**src/rtl/jtag_user_reg_bank.sv**
```systemverilog
// jtag_user_reg_bank: multi-channel BSCAN USER data register bank.
//
// Holds NREG independent WIDTH-bit channels behind one USER instruction,
// selected by ADDR. Each DR scan captures either external status (PI) or the
// channel's own output (readback, per CAP_MASK bit), shifts LSB-first, and
// applies the scanned word on Update-DR only when exactly WIDTH bits were
// shifted. A wrong-length scan leaves PO untouched and sets LEN_ERR.
//
// Ports:
//   DRCK     scan clock (ungated TCK through Capture/Shift/Update-DR)
//   RST      asynchronous active-high reset
//   SEL      BSCAN SEL for this USER instruction
//   ADDR     channel select, held stable from Capture through Update
//   TDI      serial data in
//   CAPTURE  Capture-DR state
//   SHIFT    Shift-DR state
//   UPDATE   Update-DR state (one DRCK cycle)
//   CLR_ERR  clears LEN_ERR on a DRCK edge
//   PI       capture data, channel i at [i*WIDTH +: WIDTH]
//   PO       applied register contents, same packing as PI
//   UPD_STB  one-cycle per-channel pulse on an applied update
//   LEN_ERR  sticky: Update-DR seen with bit count != WIDTH
//   TDO      serial data out, combinational from the shift register
module jtag_user_reg_bank #(
    parameter int               WIDTH    = 16,
    parameter int               NREG     = 4,
    parameter int               AW       = 2,
    parameter logic [NREG-1:0]  CAP_MASK = '0,
    parameter logic [WIDTH-1:0] RST_VAL  = '0
) (
    input  logic                  DRCK,
    input  logic                  RST,
    input  logic                  SEL,
    input  logic [AW-1:0]         ADDR,
    input  logic                  TDI,
    input  logic                  CAPTURE,
    input  logic                  SHIFT,
    input  logic                  UPDATE,
    input  logic                  CLR_ERR,
    input  logic [NREG*WIDTH-1:0] PI,
    output logic [NREG*WIDTH-1:0] PO,
    output logic [NREG-1:0]       UPD_STB,
    output logic                  LEN_ERR,
    output logic                  TDO
);

    // Counter saturates at WIDTH+1 so any over-long scan stays distinguishable
    // from an exact-length one no matter how many extra shifts occur.
    localparam int             CW       = $clog2(WIDTH + 2);
    localparam logic [CW-1:0]  CNT_FULL = CW'(WIDTH);
    localparam logic [CW-1:0]  CNT_SAT  = CW'(WIDTH + 1);
    localparam logic [AW:0]    NREG_X   = (AW + 1)'(NREG);

    logic [WIDTH-1:0]      sr_q, sr_d;
    logic [CW-1:0]         cnt_q, cnt_d;
    logic [NREG*WIDTH-1:0] po_q, po_d;
    logic [NREG-1:0]       stb_q, stb_d;
    logic                  err_q, err_d;

    logic [AW:0]           addr_x;
    logic                  ce;
    logic [NREG-1:0]       hit;
    logic [WIDTH-1:0]      cap_val;

    // Extra top bit keeps the range check meaningful even when 2^AW == NREG.
    assign addr_x = {1'b0, ADDR};
    assign ce     = SEL && (addr_x < NREG_X);

    always_comb begin
        hit     = '0;
        cap_val = '0;
        for (int i = 0; i < NREG; i++) begin
            hit[i] = ce && (addr_x == (AW + 1)'(i));
            if (hit[i])
                cap_val = CAP_MASK[i] ? po_q[i*WIDTH +: WIDTH] : PI[i*WIDTH +: WIDTH];
        end
    end

    always_comb begin
        sr_d  = sr_q;
        cnt_d = cnt_q;
        po_d  = po_q;
        stb_d = '0;
        // A coincident erroring update below overrides this clear.
        err_d = err_q & ~CLR_ERR;
        if (ce && CAPTURE) begin
            sr_d  = cap_val;
            cnt_d = '0;
        end else if (ce && SHIFT) begin
            sr_d  = {TDI, sr_q[WIDTH-1:1]};
            cnt_d = (cnt_q == CNT_SAT) ? cnt_q : cnt_q + CW'(1);
        end else if (ce && UPDATE) begin
            cnt_d = '0;
            if (cnt_q == CNT_FULL) begin
                for (int i = 0; i < NREG; i++)
                    if (hit[i])
                        po_d[i*WIDTH +: WIDTH] = sr_q;
                stb_d = hit;
            end else begin
                err_d = 1'b1;
            end
        end
    end

    always_ff @(posedge DRCK or posedge RST) begin
        if (RST) begin
            sr_q  <= '0;
            cnt_q <= '0;
            po_q  <= {NREG{RST_VAL}};
            stb_q <= '0;
            err_q <= 1'b0;
        end else begin
            sr_q  <= sr_d;
            cnt_q <= cnt_d;
            po_q  <= po_d;
            stb_q <= stb_d;
            err_q <= err_d;
        end
    end

    assign PO      = po_q;
    assign UPD_STB = stb_q;
    assign LEN_ERR = err_q;
    assign TDO     = ce & sr_q[0];

endmodule

```
**config.mk**
```make
export PLATFORM = ihp-sg13g2
export DESIGN_NAME = jtag_user_reg_bank
export DESIGN_NICKNAME = d
export VERILOG_FILES = /design/src/rtl/jtag_user_reg_bank.sv
export SDC_FILE = /design/constraint.sdc
export NUM_CORES = 1
export LEC_CHECK = 0
export BUFFER_PORTS_ARGS = -buffer_cell sg13g2_buf_2
export CAP_MARGIN = 20
export CORE_MARGIN = 25
export CORE_UTILIZATION = 52
export DETAILED_ROUTE_END_ITERATION = 6
export PLACE_DENSITY = 0.82
export SYNTH_ARGS = -nofsm -noshare
export SYNTH_HDL_FRONTEND = slang
export SYNTH_SLANG_ARGS = --single-unit
```
**constraint.sdc**
```tcl
create_clock -name DRCK -period 2.8 [get_ports DRCK]
set_clock_uncertainty 0.15 [all_clocks]
set_input_delay 0.56 -clock DRCK [delete_from_list [all_inputs] [get_ports DRCK]]
set_output_delay 0.56 -clock DRCK [all_outputs]
set_load 0.02 [all_outputs]
```
# [After elaboration in Yosys (flattened, before gate mapping)]
# Cells that the tools add are included.
[word_totals] ramBits=0 latch_bits=0 ff_bits=90 output_inout_bits=70 elab_cells=55 n_memories=0 rom_bits=0
[classes] bitwise_logic=5 multipliers=0 reduce_logical=16 div_mod_pow=0 mux=18 n_lt_le_gt_ge=1 eq_ne=6 shift=0 add_sub_neg=1
[ops] cell="$mux 16" n=6
[ops] cell="$mux 5" n=4
[ops] cell="$reduce_and 5->1" n=4
[ops] cell="$mux 4" n=4
[ops] cell="$eq 5x5->1 const B" n=2
[ops] cell="$logic_and 1x1->1" n=8
[ops] cell="$add 5x1->5 const B" n=1
[ops] cell="$eq 2x2->1 const B" n=2
[ops] cell="$mux 1" n=4
[ops] cell="$logic_not 3->1" n=1
[ops] cell="$lt 2x3->1 const B" n=1
[ops] cell="$ne 3x3->1 const B" n=1
[ops] cell="$not 1->1" n=3
[ops] cell="$reduce_bool 3->1" n=1
[ops] cell="$and 1x1->1" n=2
[ops] cell="$eq 2x1->1 const B" n=1
[ops] cell="$reduce_and 2->1" n=1
[ops] cell="$reduce_bool 2->1" n=1

# [Depth between registers and ports, before layout]
# Gate-level depths: netlist (run 1).
[logic_depth] word_depth=8 depth_mapped=6 depth_no_buf=4

# [Worst setup path before layout (run 1)]
# No wires, ideal clock.
[synth_path] kind="in2reg" start="input SHIFT" end="register po_q[10], in the netlist PO[10]" path_buffers=1 path_stages=5 arrival_time_ns=1.485 path_slack_ns=1.043 cell_sequence="nor2_2 nand3_1 nor4_2 buf_8 mux2_1"
[synth_between] elab_chain_cells=3
[synth_lines] element="from (decl)" line="37" source="input logic SHIFT,"
[synth_lines] element="$logic_and 1x1->1" line="89" source="end else if (ce && SHIFT) begin"
[synth_lines] element="$not 1->1 (no source line)"
[synth_lines] element="$reduce_and 5->1 (no source line)"
[synth_lines] element="to (signal assigned)" line="109" source="po_q <= {NREG{RST_VAL}};"
[synth_lines] element="to (signal assigned)" line="115" source="po_q <= po_d;"
[synth_lines] element="to (decl)" line="56" source="logic [NREG*WIDTH-1:0] po_q, po_d;"
# No other way between the ends.
# A chain may end at the register's enable or synchronous reset.

# [Final worst setup path (run 1)]
[layout_path] start="register cnt_q[1]" end="register po_q[62], in the netlist PO[62]"
[layout_between] elab_chain_cells=2
[layout_lines] element="from (decl)" line="55" source="logic [CW-1:0] cnt_q, cnt_d;"
[layout_lines] element="from (signal assigned)" line="114" source="cnt_q <= cnt_d;"
[layout_lines] element="$eq 5x5->1" line="94" source="if (cnt_q == CNT_FULL) begin"
[layout_lines] element="$reduce_and 5->1 (no source line)"
# No other way between the ends.

==> results.yml, run 1 <==
clock_network:
  htreeDepth: 4
  postCtsSetupRepairBufs: 0
  clock_latency_ns: 0.33
  cts_tree: "done"
  root_buffer: "buf_4"
  holdBufCountCts: 0
  numCtsBuffers: 17
  cts_resized: 0
  clk_path_buf_depth: 2
  cts.reportedPaths.clkPinSlew_ns: 0.04
  clock-sinks: 90
cells_and_area:
  area_growth_syn_to_layout_pct: 24.6
  final_cell_mix: "146 x buf_2, 90 x dfrbpq_1, 58 x mux2_1"
  final_common_cell: "buf_2"
  regArea_um2: 4410
  insertedDiodeCount: 0
  multi_input_area_um2: 2820
  fin_cells: 492
  nets: 562
  final_layout_size_suffix_gt1_share_pct: 35.2
  nFillCells: 629
worst_setup_path:
  slowest_delay_ns: 0.50
  cp-end-kind: "flip-flop"
  worstPathMaxFanout: 6
  cp.required_ns: 2.86
  worstPathArrival_ns: 1.87
  cp-start-kind: "flip-flop"
  cpMaxStageDelayCell: "nand4_1"
  criticalPathCategory: "reg -> reg"
  rr_startpoint: "cnt_q[1]"
  timing.rr.end: "PO[62]"
  r2r_slack_ns: 0.99
  cp_cell_sequence: "or2_2 -> nor3_1 -> nand4_1 -> buf_2 -> mux2_1"
  r2r_cells: 5
logic_synthesis:
  syn_avg_cell_area_um2: 24.1
  synth_top_area_share_pct: 59.4
  yosys_register_bits: 90
  ys_seq_area_share_pct: 59.4
  synth_area_leader_cell: "dfrbpq_1"
  synth_nets: 382
  synth.area.top_cells: "dfrbpq_1 59%, mux2_1 14%, mux4_1 7.7%"
  ys_warn_count: 1
  synth_cell_type_count: 27
  netlist_area_um2: 7420
  syn_inst: 308
timing:
  hold_slack_ns: 0.166
  max_slew.worst_pin.slew_ns: 0.493
  min_period_ns: 1.81
  maxSlewViolCount: 0
  fmax_mhz: 554
  finalHoldViolations: 0
  finalCritPeriodShare_pct: 64.5
  slew_headroom_pct: 80.3
  fanout_violations: 1
  setup_viol_count_final: 0
  tns_ns: 0
  rsz0062_at_grt: "no"
grt:
  antenna_found_initial: 0
  grt_max_degree: 17
  track_usage_pct: 8.25
  grt_pass1_wl_mm: 25.6
  grt-ovfl-total: 0
  grt_pass1_vias: 3164
detailed_routing:
  ant_nets: 0
  via_per_inst: 6.14
  drt_first_pass_iters: 4
  routed_wl_mm: 17.2
  wire_per_inst_um: 35.0
  drc: 0
  vias: 3023
  drt_iter0_drc: 169
floorplan:
  die_h_um: 169
  dieArea_um2: 28700
  core-area_um2: 13900
  die_x_um: 169
  floorplan.tapcells: 0
  num_rows: 31
  initial_core_util_pct: 53.4
  pin_count: 144
placement:
  place_inst: 469
  dp_hpwl_mm: 14.2
  gp_congestion: 0.577
  port_buffers: 143
min_path:
  min-delay-start: "PO[36]"
  hold_end: "PO[36]"
  min_path_type: "reg -> reg"
  min_path_cells: 1
power:
  ir_drop_uv: 3320
  p_leak_nw: 362
  powerDensity_nw_per_um2: 295
status:
  violations: "max-fanout violations"
  status: "finished, violations left"
run:
  drv_cap: 0
-- synth_stat cells, drive strengths merged --
| cell | instances |
|---|---|
| nor3 | 6 |
| nor2 | 16 |
| nor4 | 5 |
| o21ai | 20 |
| a21o | 5 |
| a21oi | 17 |
| nor2b | 5 |
| inv | 4 |
| a22oi | 1 |
| or2 | 1 |
| nand4 | 4 |
| mux2 | 64 |
| and3 | 1 |
| nand3b | 1 |
| nand3 | 3 |
| and2 | 1 |
| nand2 | 4 |
| mux4 | 15 |
| nand2b | 24 |
| buf | 20 |
| or3 | 1 |
| dfrbpq | 90 |
-- worst max path at each step --
stage | start | end | slack, ns
after detailed placement | SHIFT | PO[10] | 0.71
final | cnt_q[1] | PO[62] | 0.99
after global placement | SHIFT | PO[13] | 0.76
after global routing | cnt_q[1] | PO[62] | 0.93
after floorplan | RST | LEN_ERR | 0.33
after CTS | cnt_q[1] | PO[62] | 1.02
-- layout make-up --
cell class / instances / share of cell area, %
clock buffer: 17 / 4.24
clock inverter: 6 / 0.353
inverter: 4 / 0.235
multi-input combinational: 194 / 30.4
sequential: 90 / 47.7
timing repair buffer: 181 / 17.1
-- state kept, by name, indices dropped and copies added, names as in the netlist --
name	cells
LEN_ERR	1
sr_q	16
PO	64
cnt_q	5
UPD_STB	4
-- critical path, delay by kind of cell, from the launching register on --
family	cells	cell delay, ns
multiplexers	1	0.17
flip-flops	1	0.22
buffers and inverters	1	0.25
AND/OR/NAND/NOR	3	0.90
-- cell families (layout without fill, tap and decap cells) --
logic type | count (synthesis) | count (layout) | synth area share, %
AOI/OAI and AO/OA | 43 | 43 | 5.53
buffers and inverters | 24 | 208 | 2.64
DFF | 90 | 90 | 59.4
muxes | 79 | 79 | 23.5
and+or+nand+nor | 72 | 72 | 8.92
-- through the flow --
step / util (%) / worst slack (ns) / power (mW) / cell area (um2)
global route: 66.6 / 0.926 / 2.81 / 9250
finish: 66.6 / 0.993 / 2.73 / 9250
global placement: 63.5 / 0.762 / 1.99 / 8830
CTS: 66.6 / 1.02 / 2.74 / 9250
detailed placement: 63.5 / 0.708 / 2.00 / 8830
floorplan: - / 0.327 / 1.92 / 7420
-- where the power goes --
part	switching, mW	internal (mW)
clock network	0.306	0.437
registers	0.0441	1.78
logic	0.0792	0.0862
-- per-layer routing --
layer	track usage [%]	share of wire, %	routed length [um]
Metal3	12.4	43	7360
Metal4	0	2.3	394
Metal2	21.6	55	9480
Metal5	0	0	0
Note: power is estimated with default switching activity, not from simulation.
==> inputs of run 2 (changes only) <==
--- a/config.mk
+++ b/config.mk
@@ -5,12 +5,13 @@
 export SDC_FILE = /design/constraint.sdc
 export NUM_CORES = 1
 export LEC_CHECK = 0
+export ABC_AREA = 1
 export BUFFER_PORTS_ARGS = -buffer_cell sg13g2_buf_2
 export CAP_MARGIN = 20
 export CORE_MARGIN = 25
-export CORE_UTILIZATION = 52
+export CORE_UTILIZATION = 47
 export DETAILED_ROUTE_END_ITERATION = 6
-export PLACE_DENSITY = 0.82
+export PLACE_DENSITY = 0.78
 export SYNTH_ARGS = -nofsm -noshare
 export SYNTH_HDL_FRONTEND = slang
 export SYNTH_SLANG_ARGS = --single-unit
==> constraint.sdc (replaced) <==
create_clock -name DRCK -period 1.5 [get_ports DRCK]
set_clock_uncertainty 0.15 [all_clocks]
set_input_delay 0.3 -clock DRCK [delete_from_list [all_inputs] [get_ports DRCK]]
set_output_delay 0.3 -clock DRCK [all_outputs]
set_load 0.02 [all_outputs]
==> run 2 against run 1 <==
- design area up 7.8%
- the run still ends with max-fanout violations unresolved
- via count up 36%
- sequential power up 86%
- largest cell class unchanged
- area after synthesis up 5.6%
- critical endpoint is now PO[44]
- utilization down 4.5 points
- global-route usage about the same
- largest power group unchanged
- worst setup slack worse by 0.84 ns
- critical path type unchanged
==> results.yml, run 2 <==
cells_and_area:
  final_layout_size_suffix_gt1_share_pct: 29.3
  final_cell_mix: "186 x nand2_1, 157 x buf_2, 90 x dfrbpq_1"
  final_util_pct: 62.1
  largest_register_ff_count: 64
  fin_cells: 707
  insertedDiodeCount: 0
  area_growth_syn_to_layout_pct: 27.1
  final_common_cell: "nand2_1"
  nets: 777
  nFillCells: 845
floorplan:
  initial_core_util_pct: 48.9
  dieArea_um2: 32100
  die_x_um: 179
  die_h_um: 179
  num_rows: 33
  floorplan.tapcells: 0
  core-area_um2: 16000
  pin_count: 144
timing:
  max_slew.worst_pin.slew_ns: 0.243
  setup_viol_count_final: 0
  slew_headroom_pct: 90.3
  fmax_mhz: 742
  maxSlewViolCount: 0
  fanout_violations: 1
  finalCritPeriodShare_pct: 89.9
  min_period_ns: 1.35
  finalHoldViolations: 0
  tns_ns: 0
  rsz0062_at_grt: "no"
logic_synthesis:
  netlist_area_um2: 7840
  synth_common_cells: "186 x nand2_1, 90 x dfrbpq_1, 71 x nand3_1, 30 x a22oi_1, 19 x inv_1"
  synth_ff_type: "dfrbpq_1"
  synth_nets: 567
  synth_area_leader_cell: "dfrbpq_1"
  yosys_register_bits: 90
  syn_inst: 493
  syn_avg_cell_area_um2: 15.9
  synth.area.top_cells: "dfrbpq_1 56%, nand2_1 17%, nand3_1 8.2%"
  ys_warn_count: 1
  synth.most_common_cell: "nand2_1"
  ys_seq_area_share_pct: 56.2
  synth_top_area_share_pct: 56.2
  synth_cell_type_count: 22
worst_setup_path:
  slowest_delay_ns: 0.19
  cpMaxStageDelayCell: "dfrbpq_1"
  worstPathMaxFanout: 8
  cp_cell_sequence: "inv_1 -> nor3_2 -> nand2_1 -> nor2_2 -> buf_1 -> buf_1 -> nand3_1 -> nand2_1"
  path_delay_family: "simple AND/OR/NAND/NOR gates"
  worstPathArrival_ns: 1.42
  cp.required_ns: 1.57
  cp-end-kind: "flip-flop"
  cp-start-kind: "flip-flop"
  crit_buf_inv: 3
  criticalPathCategory: "reg -> reg"
clock_network:
  htreeDepth: 4
  clock-sinks: 90
  numCtsBuffers: 17
  cts_tree: "done"
  postCtsSetupRepairBufs: 0
  cts.reportedPaths.clkPinSlew_ns: 0.03
  clk_path_buf_depth: 2
  root_buffer: "buf_4"
  clock_latency_ns: 0.34
power:
  ir_drop_uv: 4950
  p_leak_nw: 440
  powerDensity_nw_per_um2: 507
detailed_routing:
  drc: 0
  ant_nets: 0
  vias: 4110
  drt_first_pass_iters: 4
  drt_iter0_drc: 234
  routed_wl_mm: 19.5
  via_per_inst: 5.81
  wire_per_inst_um: 27.6
grt:
  grt_pass1_vias: 4202
  grt_max_degree: 17
  grt_pass1_wl_mm: 29.2
  antenna_found_initial: 0
  grt-ovfl-total: 0
  track_usage_pct: 8.23
placement:
  place_inst: 683
  port_buffers: 143
  dp_hpwl_mm: 16.0
  gp_congestion: 0.593
run:
  drv_cap: 0
status:
  status: "finished, violations left"
  violations: "max-fanout violations"
min_path:
  min_path_type: "in -> reg"
[run 2: cell count changes after synthesis, sizes merged, moves of 13 or more]
cell    before  now
mux2        64    0
nand3        3   71
o21ai       20    4
nand2        4  200
mux4        15    0
nor2b        5   18
a22oi        1   30
nand2b      24    2
inv          4   20
[run 2: final cells by class]
cell class	count	area [um2]	share of cell area, %
repair buffers	218	2040	20.4
clock buffers	17	392	3.93
inverters	20	112	1.13
multi-input cells	356	2990	30.0
flip-flops and latches	90	4410	44.2
clock inverters	6	32.7	0.328
[run 2: worst paths after layout]
path / start / to / slack, ns / cells past startpoint
setup / recovery: cnt_q[4] / PO[44] / 0.15 / 8
hold / removal: PI[43] / sr_q[11] / 0.09 / 5
setup reg to reg: cnt_q[4] / PO[44] / 0.15 / 8
hold reg to reg: PO[51] / PO[51] / 0.14 / 2
max in group asynchronous: RST / UPD_STB[1] / 0.54 / 6
min in group asynchronous: RST / PO[25] / 0.13 / 2
[run 2: cells by family after synthesis]
family                 Yosys count  synth area share, %
buffers and inverters           47                 5.76
AOI/OAI and AO/OA               51                 6.63
and+or+nand+nor                305                 31.4
DFF                             90                 56.2
[run 2: power by group]
group          internal [mW]  total (mW)  switching (mW)
sequential              3.32        3.38          0.0685
combinational          0.131       0.277           0.146
clock                  0.816        1.40           0.581
[run 2: timing repair]
item | in CTS | in global routing
hold buffers | 1 | 0
gates resized for setup | 0 | 3
endpoints found under the setup margin | 0 | 13
endpoints found under the hold margin | 1 | 0
[run 2: tightest hold or removal path: stages]
cell and delay (ns):
buf_2 0.05, a21oi_1 0.05, nand2_1 0.04, nand2_1 0.05
nand2_1 0.03
[run 2: through the flow]
step / hold slack, ns / power, mW / setup WS, ns / area (um2)
finish: 0.0875 / 5.06 / 0.151 / 9970
global route: 0.0815 / 5.20 / 0.0598 / 9970
CTS: 0.0780 / 5.08 / 0.0629 / 9960
detailed placement: 0.129 / 3.69 / 0.0222 / 9520
global placement: 0.125 / 3.68 / 0.0632 / 9500
floorplan: 0.132 / 3.52 / 0.0568 / 7840
[run 2: layer usage]
metal   share of wire, %  wire (um)  track usage (%)
Metal3                49       9560             14.1
Metal2                48       9400             19.3
Metal4               2.8        545            0.128
Metal5             0.046          9                0
==> inputs of run 3 (changes only) <==
--- a/config.mk
+++ b/config.mk
@@ -8,10 +8,12 @@
 export ABC_AREA = 1
 export BUFFER_PORTS_ARGS = -buffer_cell sg13g2_buf_2
 export CAP_MARGIN = 20
+export CELL_PAD_IN_SITES_DETAIL_PLACEMENT = 1
+export CELL_PAD_IN_SITES_GLOBAL_PLACEMENT = 1
 export CORE_MARGIN = 25
-export CORE_UTILIZATION = 47
+export CORE_UTILIZATION = 36
 export DETAILED_ROUTE_END_ITERATION = 6
-export PLACE_DENSITY = 0.78
+export PLACE_DENSITY_LB_ADDON = 0.1
 export SYNTH_ARGS = -nofsm -noshare
 export SYNTH_HDL_FRONTEND = slang
 export SYNTH_SLANG_ARGS = --single-unit
==> run 3 against run 2 <==
- the run still ends with max-fanout violations unresolved
- first-iteration DRC count fell by 26%
- sequential share of layout area fell by 1.3 points
- clock power rose by 66%
- global-route usage down 0.96 points
- largest power group unchanged
==> results.yml, run 3 (synthesis gave the netlist of run 2 again) <==
status:
  status: "finished, violations left"
  violations: "max-fanout violations"
grt:
  grt_max_degree: 17
  grt_pass1_vias: 4495
  antenna_found_initial: 0
  track_usage_pct: 7.27
  grt_pass1_wl_mm: 32.0
  grt-ovfl-total: 0
cells_and_area:
  nets: 774
  largest_register_ff_count: 64
  insertedDiodeCount: 0
  final_layout_size_suffix_gt1_share_pct: 30.3
  fin_cells: 704
  area_growth_syn_to_layout_pct: 31.1
  regArea_um2: 4410
  nFillCells: 1490
  final_cell_mix: "186 x nand2_1, 167 x buf_2, 90 x dfrbpq_1"
  multi_input_area_um2: 2980
  stdcell_area_um2: 10300
  final_common_cell: "nand2_1"
power:
  ir_drop_uv: 22100
  p_leak_nw: 674
  powerDensity_nw_per_um2: 583
min_path:
  min_path_type: "in -> reg"
  hold_end: "sr_q[2]"
  min-delay-start: "PI[50]"
  min_path_cells: 5
floorplan:
  floorplan.tapcells: 0
  pin_count: 144
  initial_core_util_pct: 37.2
  core-area_um2: 21100
  die_x_um: 198
  dieArea_um2: 39000
  die_h_um: 198
  num_rows: 38
timing:
  hold_slack_ns: 0.130
  fanout_violations: 1
  min_period_ns: 1.35
  max_slew.worst_pin.slew_ns: 0.224
  slew_headroom_pct: 91.1
  maxSlewViolCount: 0
  setup_viol_count_final: 0
  fmax_mhz: 742
  finalHoldViolations: 0
  tns_ns: 0
  rsz0062_at_grt: "no"
  finalCritPeriodShare_pct: 89.9
worst_setup_path:
  path_delay_family: "simple AND/OR/NAND/NOR gates"
  cp-end-kind: "flip-flop"
  worstPathArrival_ns: 1.37
  worstPathMaxFanout: 8
  cpMaxStageDelayCell: "dfrbpq_1"
  criticalPathCategory: "reg -> reg"
  cp-start-kind: "flip-flop"
  cp_cell_sequence: "inv_1 -> nor3_1 -> nand2_1 -> nor2_2 -> buf_1 -> buf_1 -> nand3_1 -> nand2_1"
  rr_startpoint: "cnt_q[4]"
  r2r_cells: 8
  crit_buf_inv: 3
  cp.required_ns: 1.53
  slowest_delay_ns: 0.20
  r2r_slack_ns: 0.15
  timing.rr.end: "PO[24]"
clock_network:
  cts_tree: "done"
  postCtsSetupRepairBufs: 0
  clk_path_buf_depth: 2
  htreeDepth: 4
  clock_latency_ns: 0.30
  numCtsBuffers: 17
  root_buffer: "buf_8"
  cts.reportedPaths.clkPinSlew_ns: 0.03
  clock-sinks: 90
detailed_routing:
  drt_iter0_drc: 173
  wire_per_inst_um: 29.9
  via_per_inst: 5.65
  routed_wl_mm: 21.0
  ant_nets: 0
  vias: 3976
  drt_first_pass_iters: 4
  drc: 0
placement:
  port_buffers: 143
  place_inst: 680
  gp_congestion: 0.571
  dp_hpwl_mm: 17.3
  postPlaceCellArea_um2: 9480
run:
  drv_cap: 0
[run 3: routing by layer]
metal   wire length (um)  vias up  part of all wire, %  track usage (%)
Metal1                 -     2119                    -                -
Metal2             10200     1837                   49             16.4
Metal3             10700       20                   51             13.0
Metal4                99        0                 0.47                0
Metal5                 0        -                    0                0
[run 3: worst max-delay path by stage]
| stage | from | cells past startpoint | end | slack [ns] |
|---|---|---|---|---|
| final | cnt_q[4] | 8 | PO[24] | 0.15 |
| after global routing | cnt_q[2] | 8 | PO[60] | 0.05 |
| after CTS | cnt_q[4] | 8 | PO[24] | 0.15 |
| after detailed placement | SEL | 10 | sr_q[12] | 0.04 |
| after global placement | SEL | 9 | PO[35] | 0.08 |
| after floorplan | RST | 1 | LEN_ERR | 0.06 |
[run 3: what timing repair did]
| action | CTS | global route |
|---|---|---|
| gates resized for setup | 0 | 0 |
| hold buffers | 1 | 0 |
| endpoints found under the hold margin | 1 | 0 |
[run 3: area by class of cell]
type                       count  area share (%)
clock inverter                 6           0.318
inverter                      20            1.09
clock buffer                  17            7.29
sequential                    90            42.9
multi-input combinational    356            29.0
timing repair buffer         215            19.4
[run 3: metrics by stage]
stage / power (mW) / setup slack [ns] / util, %
2_1_floorplan: 3.52 / 0.0568 / -
3_3_place_gp: 3.69 / 0.0781 / 44.9
3_5_place_dp: 3.69 / 0.0424 / 44.9
4_1_cts: 6.04 / 0.148 / 48.7
5_1_grt: 6.16 / 0.0515 / 48.7
6_report: 5.99 / 0.152 / 48.7
[run 3: power by group]
group	internal, mW	switching (mW)
clock network	1.61	0.724
logic	0.123	0.141
registers	3.32	0.0770
[run 3: tightest hold or removal path, stage by stage]
cell	delay, ns
buf_2	0.05
a21oi_1	0.05
nand2_1	0.04
nand2_1	0.04
nand2_1	0.03
